`src/rtl/dcp_tx_fmt.sv`:
```
// rtl/dcp_tx_fmt.sv - debug print transmitter: raw char or 8 hex digits, sent as 8N1 UART.
// Optional macro TX_HEX_SPACE_EN appends a space after each hex word.
module dcp_tx_fmt #(
  parameter int CLK_FREQ = 100_000_000,
  parameter int BAUD     = 115200
) (
  input  logic        clk,
  input  logic        rstn,
  input  logic        req_tx,
  input  logic        type_tx,
  input  logic [31:0] din,
  output logic        ack_tx,
  output logic        busy,
  output logic        txd
);

  localparam int DIV = CLK_FREQ / BAUD;
  localparam int DW  = (DIV > 1) ? $clog2(DIV) : 1;
  localparam logic [DW-1:0] DIV_LAST = DW'(DIV - 1);
`ifdef TX_HEX_SPACE_EN
  localparam logic [3:0] HEX_CHARS = 4'd9;
`else
  localparam logic [3:0] HEX_CHARS = 4'd8;
`endif

  typedef enum logic [2:0] {IDLE, LOAD, START, BITS, STOP, ACK, REARM} state_t;

  state_t        state, state_d;
  logic [DW-1:0] div_cnt, div_cnt_d;
  logic [2:0]    bit_cnt, bit_cnt_d;
  logic [3:0]    char_cnt, char_cnt_d;
  logic [31:0]   word, word_d;
  logic          typ, typ_d;
  logic [7:0]    tx_byte, tx_byte_d;
  logic          ack_d, busy_d, txd_d;
  logic [3:0]    n_chars, char_nxt;

  function automatic logic [7:0] hex_ascii(input logic [3:0] n);
    hex_ascii = (n < 4'd10) ? (8'h30 + {4'd0, n}) : (8'h41 + {4'd0, n} - 8'd10);
  endfunction

  always_ff @(posedge clk or negedge rstn) begin
    if (!rstn) begin
      state    <= IDLE;
      div_cnt  <= '0;
      bit_cnt  <= '0;
      char_cnt <= '0;
      word     <= '0;
      typ      <= 1'b0;
      tx_byte  <= '0;
      ack_tx   <= 1'b0;
      busy     <= 1'b0;
      txd      <= 1'b1;
    end else begin
      state    <= state_d;
      div_cnt  <= div_cnt_d;
      bit_cnt  <= bit_cnt_d;
      char_cnt <= char_cnt_d;
      word     <= word_d;
      typ      <= typ_d;
      tx_byte  <= tx_byte_d;
      ack_tx   <= ack_d;
      busy     <= busy_d;
      txd      <= txd_d;
    end
  end

  // Outputs are computed for the next state and registered, so txd leads with no input path.
  always_comb begin
    state_d    = state;
    div_cnt_d  = div_cnt;
    bit_cnt_d  = bit_cnt;
    char_cnt_d = char_cnt;
    word_d     = word;
    typ_d      = typ;
    tx_byte_d  = tx_byte;
    ack_d      = 1'b0;
    busy_d     = busy;
    txd_d      = txd;
    n_chars    = typ ? HEX_CHARS : 4'd1;
    char_nxt   = char_cnt + 4'd1;
    case (state)
      IDLE: begin
        if (req_tx) begin
          word_d     = din;
          typ_d      = type_tx;
          char_cnt_d = '0;
          busy_d     = 1'b1;
          div_cnt_d  = '0;
          state_d    = LOAD;
        end
      end
      LOAD: begin
        // Hex digits are taken from the top nibble and the word shifted up.
        if (!typ) tx_byte_d = word[7:0];
`ifdef TX_HEX_SPACE_EN
        else if (char_cnt == 4'd8) tx_byte_d = 8'h20;
`endif
        else begin
          tx_byte_d = hex_ascii(word[31:28]);
          word_d    = {word[27:0], 4'h0};
        end
        div_cnt_d = '0;
        txd_d     = 1'b0;
        state_d   = START;
      end
      START: begin
        if (div_cnt == DIV_LAST) begin
          div_cnt_d = '0;
          bit_cnt_d = '0;
          txd_d     = tx_byte[0];
          state_d   = BITS;
        end else begin
          div_cnt_d = div_cnt + 1'b1;
        end
      end
      BITS: begin
        if (div_cnt == DIV_LAST) begin
          div_cnt_d = '0;
          if (bit_cnt == 3'd7) begin
            txd_d   = 1'b1;
            state_d = STOP;
          end else begin
            bit_cnt_d = bit_cnt + 3'd1;
            tx_byte_d = {1'b0, tx_byte[7:1]};
            txd_d     = tx_byte[1];
          end
        end else begin
          div_cnt_d = div_cnt + 1'b1;
        end
      end
      STOP: begin
        if (div_cnt == DIV_LAST) begin
          div_cnt_d  = '0;
          char_cnt_d = char_nxt;
          if (char_nxt < n_chars) begin
            state_d = LOAD;
          end else begin
            ack_d   = 1'b1;
            state_d = ACK;
          end
        end else begin
          div_cnt_d = div_cnt + 1'b1;
        end
      end
      ACK: begin
        busy_d    = 1'b0;
        div_cnt_d = '0;
        state_d   = REARM;
      end
      REARM: begin
        if (!req_tx) state_d = IDLE;
      end
      default: state_d = IDLE;
    endcase
  end

endmodule

```
`config.mk`:
```
export PLATFORM = asap7
export DESIGN_NAME = dcp_tx_fmt
export DESIGN_NICKNAME = d
export VERILOG_FILES = /design/src/rtl/dcp_tx_fmt.sv
export SDC_FILE = /design/constraint.sdc
export NUM_CORES = 1
export LEC_CHECK = 0
export ABC_AREA = 1
export ABC_CLOCK_PERIOD_IN_PS = 525
export BUFFER_PORTS_ARGS = -buffer_cell BUFx3_ASAP7_75t_R
export CAP_MARGIN = 20
export CORE_MARGIN = 1.2
export CORE_UTILIZATION = 32
export CORNER = TC
export CTS_BUF_LIST = BUFx8_ASAP7_75t_R
export DETAILED_ROUTE_END_ITERATION = 6
export GPL_TIMING_DRIVEN = 0
export MAX_ROUTING_LAYER = M5
export PLACE_DENSITY = 0.61
export SETUP_SLACK_MARGIN = 30.0
export SYNTH_ARGS = -nofsm -noshare
export SYNTH_HDL_FRONTEND = slang
export SYNTH_SLANG_ARGS = --single-unit
```
`constraint.sdc`:
```
# times in ps, capacitances in fF
create_clock -name clk -period 525 [get_ports clk]
set_input_delay 78.75 -clock clk [delete_from_list [all_inputs] [get_ports clk]]
set_output_delay 78.75 -clock clk [all_outputs]
set_load 2 [all_outputs]
```
==> tab_implementation.tex, run 1 <==
\begin{tabular}{lr}
\hline
Metric & Value \\
\hline
\multicolumn{2}{l}{\textbf{Setup path}} \\
Largest stage delay on the critical path & 81 ps \\
Worst Setup Start Kind & flop \\
CP max-delay cell & DFFASRHQNx1\_ASAP7\_75t\_R \\
Crit Reg-Reg Startpoint & div\_cnt[3] \\
Arrival time of the worst setup path & 340 ps \\
CP max FO & 9 \\
Required time at the worst-slack endpoint & 560 ps \\
Capture instance of the worst register-to-register path & tx\_byte[7] \\
CP Buf/Inv Count & 1 \\
Depth of the worst register-to-register path & 7 \\
Crit path top cell by count & NAND2x1\_ASAP7\_75t\_R \\
Endpoint class of the critical path & flop \\
Critical path, cell by cell & INVx1, NOR2x1, NAND3x1, NOR2x2, AOI21x1, NAND2x1, NAND2x1 \\
Internal reg-to-reg setup slack & 220 ps \\
Critical setup path kind & flop to flop \\
Family with the most delay on the worst path & simple AND/OR/NAND/NOR gates \\
\multicolumn{2}{l}{\textbf{Die}} \\
CORE AREA & 184 um\^{}2 \\
Number of core rows & 50 \\
Vert. Die Dim & 16.1 um \\
Die Outline Area & 260 um\^{}2 \\
Starting density of the core & 32.6\% \\
Die X & 16.1 um \\
Count of boundary I/O pins & 39 \\
\multicolumn{2}{l}{\textbf{Pwr}} \\
Leakage & 49.4 nW \\
Largest voltage drop on the vdd net & 2.63 mV \\
Power density cells & 11,800 nW/um\^{}2 \\
\multicolumn{2}{l}{\textbf{Routing}} \\
Routed WL per cell & 1.72 um \\
Number of DRC violations after detailed routing & 0 \\
Drt via density & 6.02 \\
WL M4 & 55 um \\
Total via count after detailed routing & 3,998 \\
Wire length the detailed router placed on M2 & 471 um \\
Routed Wire Length & 1.14 mm \\
DR WL M3 & 562 um \\
DRC marker count from the first detailed-route iteration & 82 \\
Remaining number of nets flagged by the antenna check after routing & 0 \\
Detailed-routing iteration count for the pre-antenna-repair pass & 2 \\
\multicolumn{2}{l}{\textbf{Logic synthesis}} \\
Post-synthesis sequential area ratio & 40.3\% \\
Syn\_area\_per\_cell & 0.135 um\^{}2 \\
Netlist cell types & 28 \\
Gate Count Post-Synth & 447 \\
Syn. warnings & 1 \\
Cell area after synthesis & 60.2 um\^{}2 \\
FF+latch count, synth & 64 \\
\multicolumn{2}{l}{\textbf{Timing}} \\
Upper clock frequency limit & 3.28 GHz \\
Setup total negative slack & 0 ps \\
Worst clock skew & 3.62 ps \\
Worst Slack Setup Final & 220 ps \\
Worst Tran Pin Value & 214 ps \\
Number of hold violations in the final report & 0 \\
RSZ-0062 raised after global routing & false \\
Slew headroom & 33.0\% \\
Final period utilization & 58.2\% \\
Count of final setup violators & 0 \\
Final period demand of the worst path & 305 ps \\
Final-report max-slew violation count & 0 \\
\multicolumn{2}{l}{\textbf{Global route}} \\
Global-route congestion overflow total & 0 \\
Via count of the first global-routing pass & 3,952 \\
First-pass GRT wire length & 1.89 mm \\
GR Util All Layers & 7.31\% \\
Largest net degree at the start of global routing & 65 \\
\multicolumn{2}{l}{\textbf{CTS}} \\
Later-pin clock latency in the skew report & 55 ps \\
Hold buffers post-CTS & 0 \\
TritonCTS clock tree & built \\
Gates resized, CTS repair & 0 \\
Total number of clock tree sinks & 64 \\
Maximum clock path buffer count & 2 \\
Max H-tree Level & 3 \\
CTS Buf Count & 9 \\
Setup repair bufs after CTS & 0 \\
Worst-path clk slew & 15 ps \\
CTS Root Buffer Type & BUFx8\_ASAP7\_75t\_R \\
\multicolumn{2}{l}{\textbf{Cells and area}} \\
Footprint of the multi-input gates & 31.2 um\^{}2 \\
Footprint of the flip-flops and latches & 24.3 um\^{}2 \\
Number of nets in the layout & 595 \\
Total of fill cells in the finished design & 918 \\
Most common cell after layout, fill and taps aside & NAND2x1\_ASAP7\_75t\_R \\
Share of final-layout standard cells stronger than drive strength 1 & 27.7\% \\
Layout overhead on the synthesized area & 18.7\% \\
Antenna diodes & 0 \\
Commonest cells after routing, fill and taps aside & 103 x NAND2x1\_ASAP7\_75t\_R, 64 x DFFASRHQNx1\_ASAP7\_75t\_R, 64 x TIEHIx1\_ASAP7\_75t\_R, 52 x OA21x2\_ASAP7\_75t\_R, 48 x INVx1\_ASAP7\_75t\_R \\
\multicolumn{2}{l}{\textbf{Place}} \\
PortBufs & 38 \\
Place WS & 226 ps \\
Final GP Congestion & 0.638 \\
HPWL Detailed & 863 um \\
\multicolumn{2}{l}{\textbf{Status}} \\
Result of the run & completed \\
\multicolumn{2}{l}{\textbf{Min path}} \\
Depth of the worst hold-timing path & 2 \\
Worst min-delay path startpoint & type\_tx \\
Endpoint, Worst Hold & typ \\
Hold/Removal Path Class & primary input to flop \\
\multicolumn{2}{l}{\textbf{Flow run}} \\
Total of max-cap violations & 0 \\
\hline
\end{tabular}
[synth_stat cells]
| cell | instances | share of area (%) |
|---|---|---|
| AND2x2_ASAP7_75t_R | 9 | 1.3 |
| AND3x1_ASAP7_75t_R | 9 | 1.3 |
| AO21x1_ASAP7_75t_R | 18 | 2.6 |
| AO22x1_ASAP7_75t_R | 6 | 1.3 |
| AOI21x1_ASAP7_75t_R | 23 | 4.5 |
| AOI22x1_ASAP7_75t_R | 1 | 0.24 |
| BUFx12f_ASAP7_75t_R | 3 | 1.3 |
| BUFx2_ASAP7_75t_R | 8 | 0.97 |
| BUFx3_ASAP7_75t_R | 7 | 1.0 |
| BUFx4f_ASAP7_75t_R | 1 | 0.19 |
| DFFASRHQNx1_ASAP7_75t_R | 64 | 40 |
| INVx1_ASAP7_75t_R | 48 | 3.5 |
| INVx2_ASAP7_75t_R | 2 | 0.19 |
| INVx3_ASAP7_75t_R | 3 | 0.36 |
| INVx8_ASAP7_75t_R | 1 | 0.24 |
| NAND2x1_ASAP7_75t_R | 103 | 15 |
| NAND2x2_ASAP7_75t_R | 3 | 0.73 |
| NAND3x1_ASAP7_75t_R | 3 | 0.80 |
| NOR2x1_ASAP7_75t_R | 34 | 4.9 |
| NOR2x2_ASAP7_75t_R | 5 | 1.2 |
| NOR3x1_ASAP7_75t_R | 2 | 0.53 |
| OA21x2_ASAP7_75t_R | 52 | 8.8 |
| OAI21x1_ASAP7_75t_R | 28 | 5.4 |
| OAI22x1_ASAP7_75t_R | 3 | 0.73 |
| OR3x1_ASAP7_75t_R | 2 | 0.29 |
| TIEHIx1_ASAP7_75t_R | 1 | 0.073 |
| XNOR2x2_ASAP7_75t_R | 1 | 0.27 |
| XOR2x2_ASAP7_75t_R | 7 | 1.9 |
[flip-flops by register name (all words and copies together) (netlist names)]
| signal | flops |
|---|---|
| ack_tx | 1 |
| state | 3 |
| char_cnt | 4 |
| typ | 1 |
| bit_cnt | 3 |
| busy | 1 |
| txd | 1 |
| tx_byte | 8 |
| word | 32 |
| div_cnt | 10 |
[cells by family (layout without fill, tap and decap cells)]
group / count (synthesis) / in the layout / share of synthesized area, %
AOI/OAI and AO/OA: 131 / 131 / 23.6
xor gates and xnor gates: 8 / 8 / 2.13
buffers and inverters: 73 / 127 / 7.78
DFF: 64 / 64 / 40.3
other: 1 / 64 / 0.0727
and+or+nand+nor: 170 / 170 / 26.1
[layer usage]
layer	global-route usage [%]	vias up	share of wire, %
M1	-	1587	-
M2	12.5	2222	41
M3	11.0	142	49
M4	1.70	47	4.8
M5	2.24	0	4.4
M6	-	0	0
M7	-	-	0
[report_power, final]
group	switching, mW	leakage, nW	internal (mW)	total (mW)
combinational	0.263	35.6	0.199	0.462
clock	0.0611	3.00	0.0700	0.131
sequential	0.0412	10.8	0.206	0.247
[how the worst max path moves through the flow]
stage	startpoint	cells after the start	end	slack (ps)
after floorplan	div_cnt[3]	7	tx_byte[0]	251
after global placement	div_cnt[3]	7	tx_byte[6]	227
after detailed placement	div_cnt[3]	7	tx_byte[2]	226
after CTS	div_cnt[3]	7	tx_byte[6]	225
after global routing	div_cnt[3]	7	tx_byte[6]	209
final	div_cnt[3]	7	tx_byte[7]	220
[worst register-to-register path, stage by stage (launching register included)]
cell and delay [ps]:
DFFASRHQNx1_ASAP7_75t_R 81, INVx1_ASAP7_75t_R 25, NOR2x1_ASAP7_75t_R 16, NAND3x1_ASAP7_75t_R 30
NOR2x2_ASAP7_75t_R 36, AOI21x1_ASAP7_75t_R 60, NAND2x1_ASAP7_75t_R 21, NAND2x1_ASAP7_75t_R 17
[final cells by class]
| cell class | count | share of cell area (%) |
|---|---|---|
| timing repair buffer | 38 | 4.65 |
| sequential | 64 | 34.0 |
| inverter | 54 | 3.61 |
| clock inverter | 6 | 0.735 |
| tap | 100 | 4.08 |
| tie | 64 | 3.92 |
| clock buffer | 10 | 2.45 |
| buffer | 19 | 2.94 |
| multi-input combinational | 309 | 43.7 |
[metrics by stage]
stage                     hold slack, ps  power [mW]  area, um^2  instances  util [%]
after detailed placement            57.6       0.713        69.2        648      37.5
after global routing                40.7       0.877        71.4        664      38.7
after global placement              57.3       0.710        69.2        648      37.5
after CTS                           42.1       0.846        71.4        664      38.7
final                               43.7       0.840        71.4        664      38.7
after floorplan                     52.1       0.654        62.9        510         -
(Power assumes the default switching activity.)
==> run 2: changes to the inputs <==
ABC_AREA = 0   (was 1)
ABC_CLOCK_PERIOD_IN_PS = 303   (was 525)
clock period = 303 ps   (was 525 ps; I/O delays follow)
==> run 2 against run 1 <==
Cell area shrank 7.0%; synthesized cell count shrank 21%; first-iteration DRC count grew 62%; via count shrank 1.8%; power shrank 51%; hold slack lost 30 ps; die area shrank 10%; cell count shrank 11%; sequential share of layout area grew 2.6 points; critical path type unchanged; critical endpoint is now div_cnt[9]; largest power group is now clock; highest routed layer unchanged.
==> tab_implementation.tex, run 2 <==
\begin{tabular}{lr}
\hline
Metric & Value \\
\hline
\multicolumn{2}{l}{\textbf{Status}} \\
Result of the run & completed \\
\multicolumn{2}{l}{\textbf{Setup path}} \\
Crit Reg-Reg Startpoint & div\_cnt[3] \\
CP max FO & 5 \\
Depth of the worst register-to-register path & 5 \\
Critical setup path kind & flop to flop \\
Capture instance of the worst register-to-register path & div\_cnt[9] \\
Required time at the worst-slack endpoint & 337 ps \\
Internal reg-to-reg setup slack & 30 ps \\
Worst Setup Start Kind & flop \\
Endpoint class of the critical path & flop \\
Arrival time of the worst setup path & 308 ps \\
\multicolumn{2}{l}{\textbf{Timing}} \\
Final period utilization & 90.1\% \\
RSZ-0062 raised after global routing & true \\
Upper clock frequency limit & 3.66 GHz \\
Final period demand of the worst path & 273 ps \\
Count of final setup violators & 0 \\
Final-report max-slew violation count & 0 \\
Setup total negative slack & 0 ps \\
Worst Tran Pin Value & 235 ps \\
Slew headroom & 26.6\% \\
Worst clock skew & 3.47 ps \\
Number of hold violations in the final report & 0 \\
\multicolumn{2}{l}{\textbf{Cells and area}} \\
Number of nets in the layout & 529 \\
Max reg flops & 32 \\
Layout overhead on the synthesized area & 25.8\% \\
Register containing the most flip-flops in the final layout & word \\
Largest registers ranked by flip-flop count & word x32, div\_cnt x10, tx\_byte x8 \\
Commonest cells after routing, fill and taps aside & 66 x BUFx3\_ASAP7\_75t\_R, 64 x DFFASRHQNx1\_ASAP7\_75t\_R, 64 x TIEHIx1\_ASAP7\_75t\_R, 37 x AOI21x1\_ASAP7\_75t\_R \\
Share of final-layout standard cells stronger than drive strength 1 & 36.1\% \\
Finished Cell Area & 66.4 um\^{}2 \\
Antenna diodes & 0 \\
Total of fill cells in the finished design & 800 \\
Most common cell after layout, fill and taps aside & BUFx3\_ASAP7\_75t\_R \\
\multicolumn{2}{l}{\textbf{CTS}} \\
TritonCTS clock tree & built \\
Maximum clock path buffer count & 2 \\
Later-pin clock latency in the skew report & 54 ps \\
CTS Root Buffer Type & BUFx8\_ASAP7\_75t\_R \\
Max H-tree Level & 3 \\
CTS Buf Count & 9 \\
Total number of clock tree sinks & 64 \\
Worst-path clk slew & 16 ps \\
Hold buffers post-CTS & 0 \\
\multicolumn{2}{l}{\textbf{Logic synthesis}} \\
Syn\_area\_per\_cell & 0.149 um\^{}2 \\
Cell area after synthesis & 52.8 um\^{}2 \\
Most instantiated library cell after synthesis & DFFASRHQNx1\_ASAP7\_75t\_R \\
Post-synthesis async set-or-reset flop share & 100\% \\
Netlist cell types & 39 \\
Post-synth top cells & 64 x DFFASRHQNx1\_ASAP7\_75t\_R, 37 x AOI21x1\_ASAP7\_75t\_R, 36 x NAND2x1\_ASAP7\_75t\_R, 36 x OA211x2\_ASAP7\_75t\_R, 27 x INVx1\_ASAP7\_75t\_R \\
FF+latch count, synth & 64 \\
Gate Count Post-Synth & 354 \\
Leading register cell type out of synthesis & DFFASRHQNx1\_ASAP7\_75t\_R \\
Post-synthesis sequential area ratio & 45.9\% \\
Syn. warnings & 1 \\
Top area cells in the synthesized netlist & DFFASRHQNx1\_ASAP7\_75t\_R 46\%, AOI21x1\_ASAP7\_75t\_R 8.2\%, OA211x2\_ASAP7\_75t\_R 8.0\%, NAND2x1\_ASAP7\_75t\_R 6.0\%, AO21x1\_ASAP7\_75t\_R 2.8\% \\
Top cell type's share of synthesized area & 45.9\% \\
Synth area leader & DFFASRHQNx1\_ASAP7\_75t\_R \\
\multicolumn{2}{l}{\textbf{Routing}} \\
Routed WL per cell & 1.94 um \\
Detailed-routing iteration count for the pre-antenna-repair pass & 4 \\
Total via count after detailed routing & 3,928 \\
Number of DRC violations after detailed routing & 0 \\
Routed Wire Length & 1.15 mm \\
Drt via density & 6.64 \\
DRC marker count from the first detailed-route iteration & 133 \\
Remaining number of nets flagged by the antenna check after routing & 0 \\
\multicolumn{2}{l}{\textbf{Die}} \\
Number of core rows & 47 \\
Vert. Die Dim & 15.2 um \\
Die Outline Area & 232 um\^{}2 \\
Count of boundary I/O pins & 39 \\
Starting density of the core & 32.5\% \\
CORE AREA & 162 um\^{}2 \\
Die X & 15.2 um \\
\multicolumn{2}{l}{\textbf{Global route}} \\
GR Util All Layers & 8.05\% \\
Largest net degree at the start of global routing & 65 \\
Global-route congestion overflow total & 0 \\
Via count of the first global-routing pass & 3,586 \\
First-pass GRT wire length & 1.84 mm \\
\multicolumn{2}{l}{\textbf{Place}} \\
HPWL Detailed & 806 um \\
Final GP Congestion & 0.614 \\
Cell Area, Placed & 61.6 um\^{}2 \\
PortBufs & 38 \\
\multicolumn{2}{l}{\textbf{Pwr}} \\
Leakage & 62.7 nW \\
Largest voltage drop on the vdd net & 2.08 mV \\
Power density cells & 6200 nW/um\^{}2 \\
\multicolumn{2}{l}{\textbf{Flow run}} \\
Total of max-cap violations & 0 \\
\multicolumn{2}{l}{\textbf{Min path}} \\
Hold/Removal Path Class & primary input to asynchronous set/reset pin \\
\hline
\end{tabular}
[run 2: critical path, cell delays in order, from the launching register on]
cell and delay, ps:
DFFASRHQNx1_ASAP7_75t_R 67, OR5x2_ASAP7_75t_R 65, OR3x2_ASAP7_75t_R 45, OR3x1_ASAP7_75t_R 36, OA21x2_ASAP7_75t_R 30, NOR2x2_ASAP7_75t_R 10
[run 2: how the worst max path moves through the flow]
| stage | startpoint | endpoint | slack (ps) |
|---|---|---|---|
| after floorplan | div_cnt[0] | div_cnt[9] | 22 |
| after global placement | div_cnt[0] | div_cnt[9] | 10 |
| after detailed placement | div_cnt[0] | div_cnt[9] | 7 |
| after CTS | div_cnt[4] | div_cnt[9] | 28 |
| after global routing | div_cnt[3] | tx_byte[4] | 25 |
| final | div_cnt[3] | div_cnt[9] | 30 |
[run 2: metal layers]
layer	up-vias	part of all wire, %	wire [um]	GRT usage (%)
M7	-	0	0	-
M6	0	0	0	-
M5	0	2.2	25	1.59
M4	28	8.1	93	2.26
M3	185	47	537	11.5
M2	2236	43	495	14.9
M1	1479	-	-	-
[run 2: report_power, final]
group	internal (mW)	switching, mW
sequential	0.179	0
clock	0.108	0.0984
combinational	0.0113	0.0153
[run 2: cells by family (layout without fill, tap and decap cells)]
kind of cell	count (synthesis)	after routing	share of synthesized area, %
other cells	1	64	0.0828
compound gates	134	134	29.0
xor+xnor	2	2	0.607
buf+inv	49	130	6.13
flops	64	64	45.9
simple gates	104	104	18.2
[run 2: final cells by class]
type                       instances  area (um^2)  share of cell area, %
tie                               64         2.80                   4.21
multi-input combinational        240         25.4                   38.2
clock inverter                     7        0.467                  0.702
inverter                          30         1.37                   2.06
clock buffer                       9         1.57                   2.37
timing repair buffer              65         5.79                   8.71
buffer                            19         2.07                   3.12
tap                               94         2.74                   4.13
sequential                        64         24.3                   36.5
[run 2: what timing repair did]
item                                    in CTS  in global routing
gates cloned                                 0                  2
resized for setup                            2                  8
setup buffers                               12                 13
endpoints found under the setup margin      31                 28
pin swaps                                    2                  6
[run 2: metrics by stage]
| step | utilization (%) | hold slack (ps) | power [mW] | setup slack (ps) | std cells |
|---|---|---|---|---|---|
| after CTS | 40.0 | 14.0 | 0.416 | 27.9 | 577 |
| after global placement | 37.9 | 56.4 | 0.209 | 10.4 | 549 |
| after global routing | 40.9 | 12.8 | 0.427 | 24.7 | 592 |
| after detailed placement | 37.9 | 56.9 | 0.209 | 7.49 | 549 |
| final | 40.9 | 13.8 | 0.412 | 29.9 | 592 |
| after floorplan | - | 18.8 | 0.192 | 21.8 | 417 |
==> run 3: changes to the inputs <==
--- a/config.mk
+++ b/config.mk
@@ -11,3 +11,3 @@
 export CAP_MARGIN = 20
-export CORE_MARGIN = 1.2
+export CORE_MARGIN = 1.5
 export CORE_UTILIZATION = 32
==> constraint.sdc (replaced) <==
# times in ps, capacitances in fF
create_clock -name clk -period 303 [get_ports clk]
set_input_delay 75.75 -clock clk [delete_from_list [all_inputs] [get_ports clk]]
set_output_delay 75.75 -clock clk [all_outputs]
set_load 2 [all_outputs]
==> run 3 against run 2 <==
Via count increased by 0.64%; flip-flop and latch count unchanged; hold slack improved by 31 ps; register-to-register slack about the same; highest routed layer unchanged; maximum frequency increased by 0.15%; sequential power about the same; largest power group unchanged; global-route usage decreased by 0.66 points.
==> tab_implementation.tex, run 3 (synthesis results as in run 2) <==
\begin{tabular}{lr}
\hline
Metric & Value \\
\hline
\multicolumn{2}{l}{\textbf{Status}} \\
Result of the run & completed \\
\multicolumn{2}{l}{\textbf{Routing}} \\
Total via count after detailed routing & 3,953 \\
Wire length the detailed router placed on M2 & 506 um \\
WL M4 & 75 um \\
DRC marker count from the first detailed-route iteration & 82 \\
Detailed-routing iteration count for the pre-antenna-repair pass & 3 \\
DR WL M3 & 543 um \\
Routed WL per cell & 1.94 um \\
Remaining number of nets flagged by the antenna check after routing & 0 \\
Routed Wire Length & 1.16 mm \\
Number of DRC violations after detailed routing & 0 \\
Drt via density & 6.63 \\
\multicolumn{2}{l}{\textbf{Cells and area}} \\
Register containing the most flip-flops in the final layout & word \\
Layout overhead on the synthesized area & 26.7\% \\
Antenna diodes & 0 \\
Number of nets in the layout & 533 \\
Largest registers ranked by flip-flop count & word x32, div\_cnt x10, tx\_byte x8 \\
Max reg flops & 32 \\
Commonest cells after routing, fill and taps aside & 68 x BUFx3\_ASAP7\_75t\_R, 64 x DFFASRHQNx1\_ASAP7\_75t\_R, 64 x TIEHIx1\_ASAP7\_75t\_R, 37 x AOI21x1\_ASAP7\_75t\_R \\
Total of fill cells in the finished design & 821 \\
Most common cell after layout, fill and taps aside & BUFx3\_ASAP7\_75t\_R \\
Finished Cell Area & 66.9 um\^{}2 \\
Share of final-layout standard cells stronger than drive strength 1 & 37.1\% \\
Final non-filler cell total & 596 \\
\multicolumn{2}{l}{\textbf{Setup path}} \\
Endpoint class of the critical path & flop \\
Origin of the worst setup path & div\_cnt[3] \\
CP max FO & 5 \\
Internal reg-to-reg setup slack & 30 ps \\
Arrival time of the worst setup path & 308 ps \\
Critical Path End & div\_cnt[9] \\
Depth of the worst register-to-register path & 5 \\
Critical setup path kind & flop to flop \\
Crit Reg-Reg Startpoint & div\_cnt[3] \\
Worst Setup Start Kind & flop \\
Required time at the worst-slack endpoint & 338 ps \\
Capture instance of the worst register-to-register path & div\_cnt[9] \\
\multicolumn{2}{l}{\textbf{Global route}} \\
Global-route congestion overflow total & 0 \\
Via count of the first global-routing pass & 3,563 \\
First-pass GRT wire length & 1.81 mm \\
GR Util All Layers & 7.39\% \\
Largest net degree at the start of global routing & 65 \\
\multicolumn{2}{l}{\textbf{Timing}} \\
Number of hold violations in the final report & 0 \\
Setup total negative slack & 0 ps \\
Count of final setup violators & 0 \\
Final period utilization & 90.0\% \\
Upper clock frequency limit & 3.67 GHz \\
RSZ-0062 raised after global routing & true \\
Tightest hold margin & 44.8 ps \\
Final-report max-slew violation count & 0 \\
Slew headroom & 36.3\% \\
Worst clock skew & 3.31 ps \\
Final period demand of the worst path & 273 ps \\
Worst Tran Pin Value & 204 ps \\
\multicolumn{2}{l}{\textbf{Die}} \\
Die X & 15.8 um \\
Count of boundary I/O pins & 39 \\
Starting density of the core & 32.5\% \\
Vert. Die Dim & 15.8 um \\
Number of core rows & 47 \\
CORE AREA & 162 um\^{}2 \\
Die Outline Area & 251 um\^{}2 \\
\multicolumn{2}{l}{\textbf{Place}} \\
PortBufs & 38 \\
Placed cell count & 549 \\
Final GP Congestion & 0.569 \\
HPWL Detailed & 811 um \\
Cell Area, Placed & 61.6 um\^{}2 \\
\multicolumn{2}{l}{\textbf{CTS}} \\
TritonCTS clock tree & built \\
Max H-tree Level & 3 \\
Later-pin clock latency in the skew report & 55 ps \\
Hold buffers post-CTS & 0 \\
CTS Buf Count & 9 \\
CTS Root Buffer Type & BUFx8\_ASAP7\_75t\_R \\
Maximum clock path buffer count & 2 \\
Total number of clock tree sinks & 64 \\
Worst-path clk slew & 16 ps \\
\multicolumn{2}{l}{\textbf{Flow run}} \\
Total of max-cap violations & 0 \\
\multicolumn{2}{l}{\textbf{Pwr}} \\
Largest voltage drop on the vdd net & 1.96 mV \\
Power density cells & 6300 nW/um\^{}2 \\
Leakage & 63.8 nW \\
\multicolumn{2}{l}{\textbf{Min path}} \\
Hold/Removal Path Class & primary input to flop \\
\hline
\end{tabular}
-- run 3: cell types whose count changed in the layout (fill, tap and decap cells not counted), sizes merged --
cell,change
BUF,+4
-- run 3: final cells by class --
type / count / area (um^2) / area share [%]
tie: 64 / 2.80 / 4.18
buffer: 19 / 2.08 / 3.12
timing repair buffer: 69 / 6.12 / 9.15
sequential: 64 / 24.3 / 36.3
tap: 94 / 2.74 / 4.10
clock buffer: 9 / 1.57 / 2.35
inverter: 30 / 1.40 / 2.09
clock inverter: 7 / 0.569 / 0.850
multi-input combinational: 240 / 25.4 / 37.9
-- run 3: report_power, final --
group          total (mW)  internal [mW]  switching, mW  leakage [nW]
Combinational      0.0266         0.0113         0.0153          49.6
Clock               0.217          0.111          0.106          2.79
Sequential          0.178          0.178              0          11.4
Total               0.422          0.301          0.121          63.8
-- run 3: worst min-delay path by stage --
stage	startpoint	to	cells past startpoint
detailed placement	tx_byte[5]	tx_byte[5]	1
floorplan	rstn	txd	0
global placement	tx_byte[5]	tx_byte[5]	1
CTS	din[3]	word[3]	2
global route	din[1]	word[1]	2
finish	din[3]	word[3]	2
-- run 3: per-stage QoR --
stage               utilization (%)  setup WS [ps]  total power [mW]
finish                         41.2           30.3             0.422
global route                   41.2           24.7             0.436
CTS                            39.8           25.7             0.426
detailed placement             37.9           9.53             0.209
global placement               37.9           10.3             0.209
floorplan                         -           21.8             0.192
-- run 3: routing by layer --
layer | vias to the layer above | track usage, % | share of wire (%)
M7 | - | - | 0
M6 | 0 | - | 0
M5 | 0 | 1.77 | 2.7
M4 | 36 | 1.70 | 6.5
M3 | 178 | 10.6 | 47
M2 | 2252 | 13.8 | 44
M1 | 1487 | - | -
-- run 3: what timing repair did --
action                                  CTS  global route
setup buffers                             9            19
endpoints found under the setup margin   31            29
pin swaps                                 0            11
resized for setup                         4             8
gates cloned                              0             3
-- run 3: worst max-delay path: stages (launching register included) --
cell and delay [ps]:
DFFASRHQNx1_ASAP7_75t_R 72, OR5x2_ASAP7_75t_R 64, OR3x2_ASAP7_75t_R 43, OR3x1_ASAP7_75t_R 35, OA21x2_ASAP7_75t_R 30, NOR2x2_ASAP7_75t_R 10
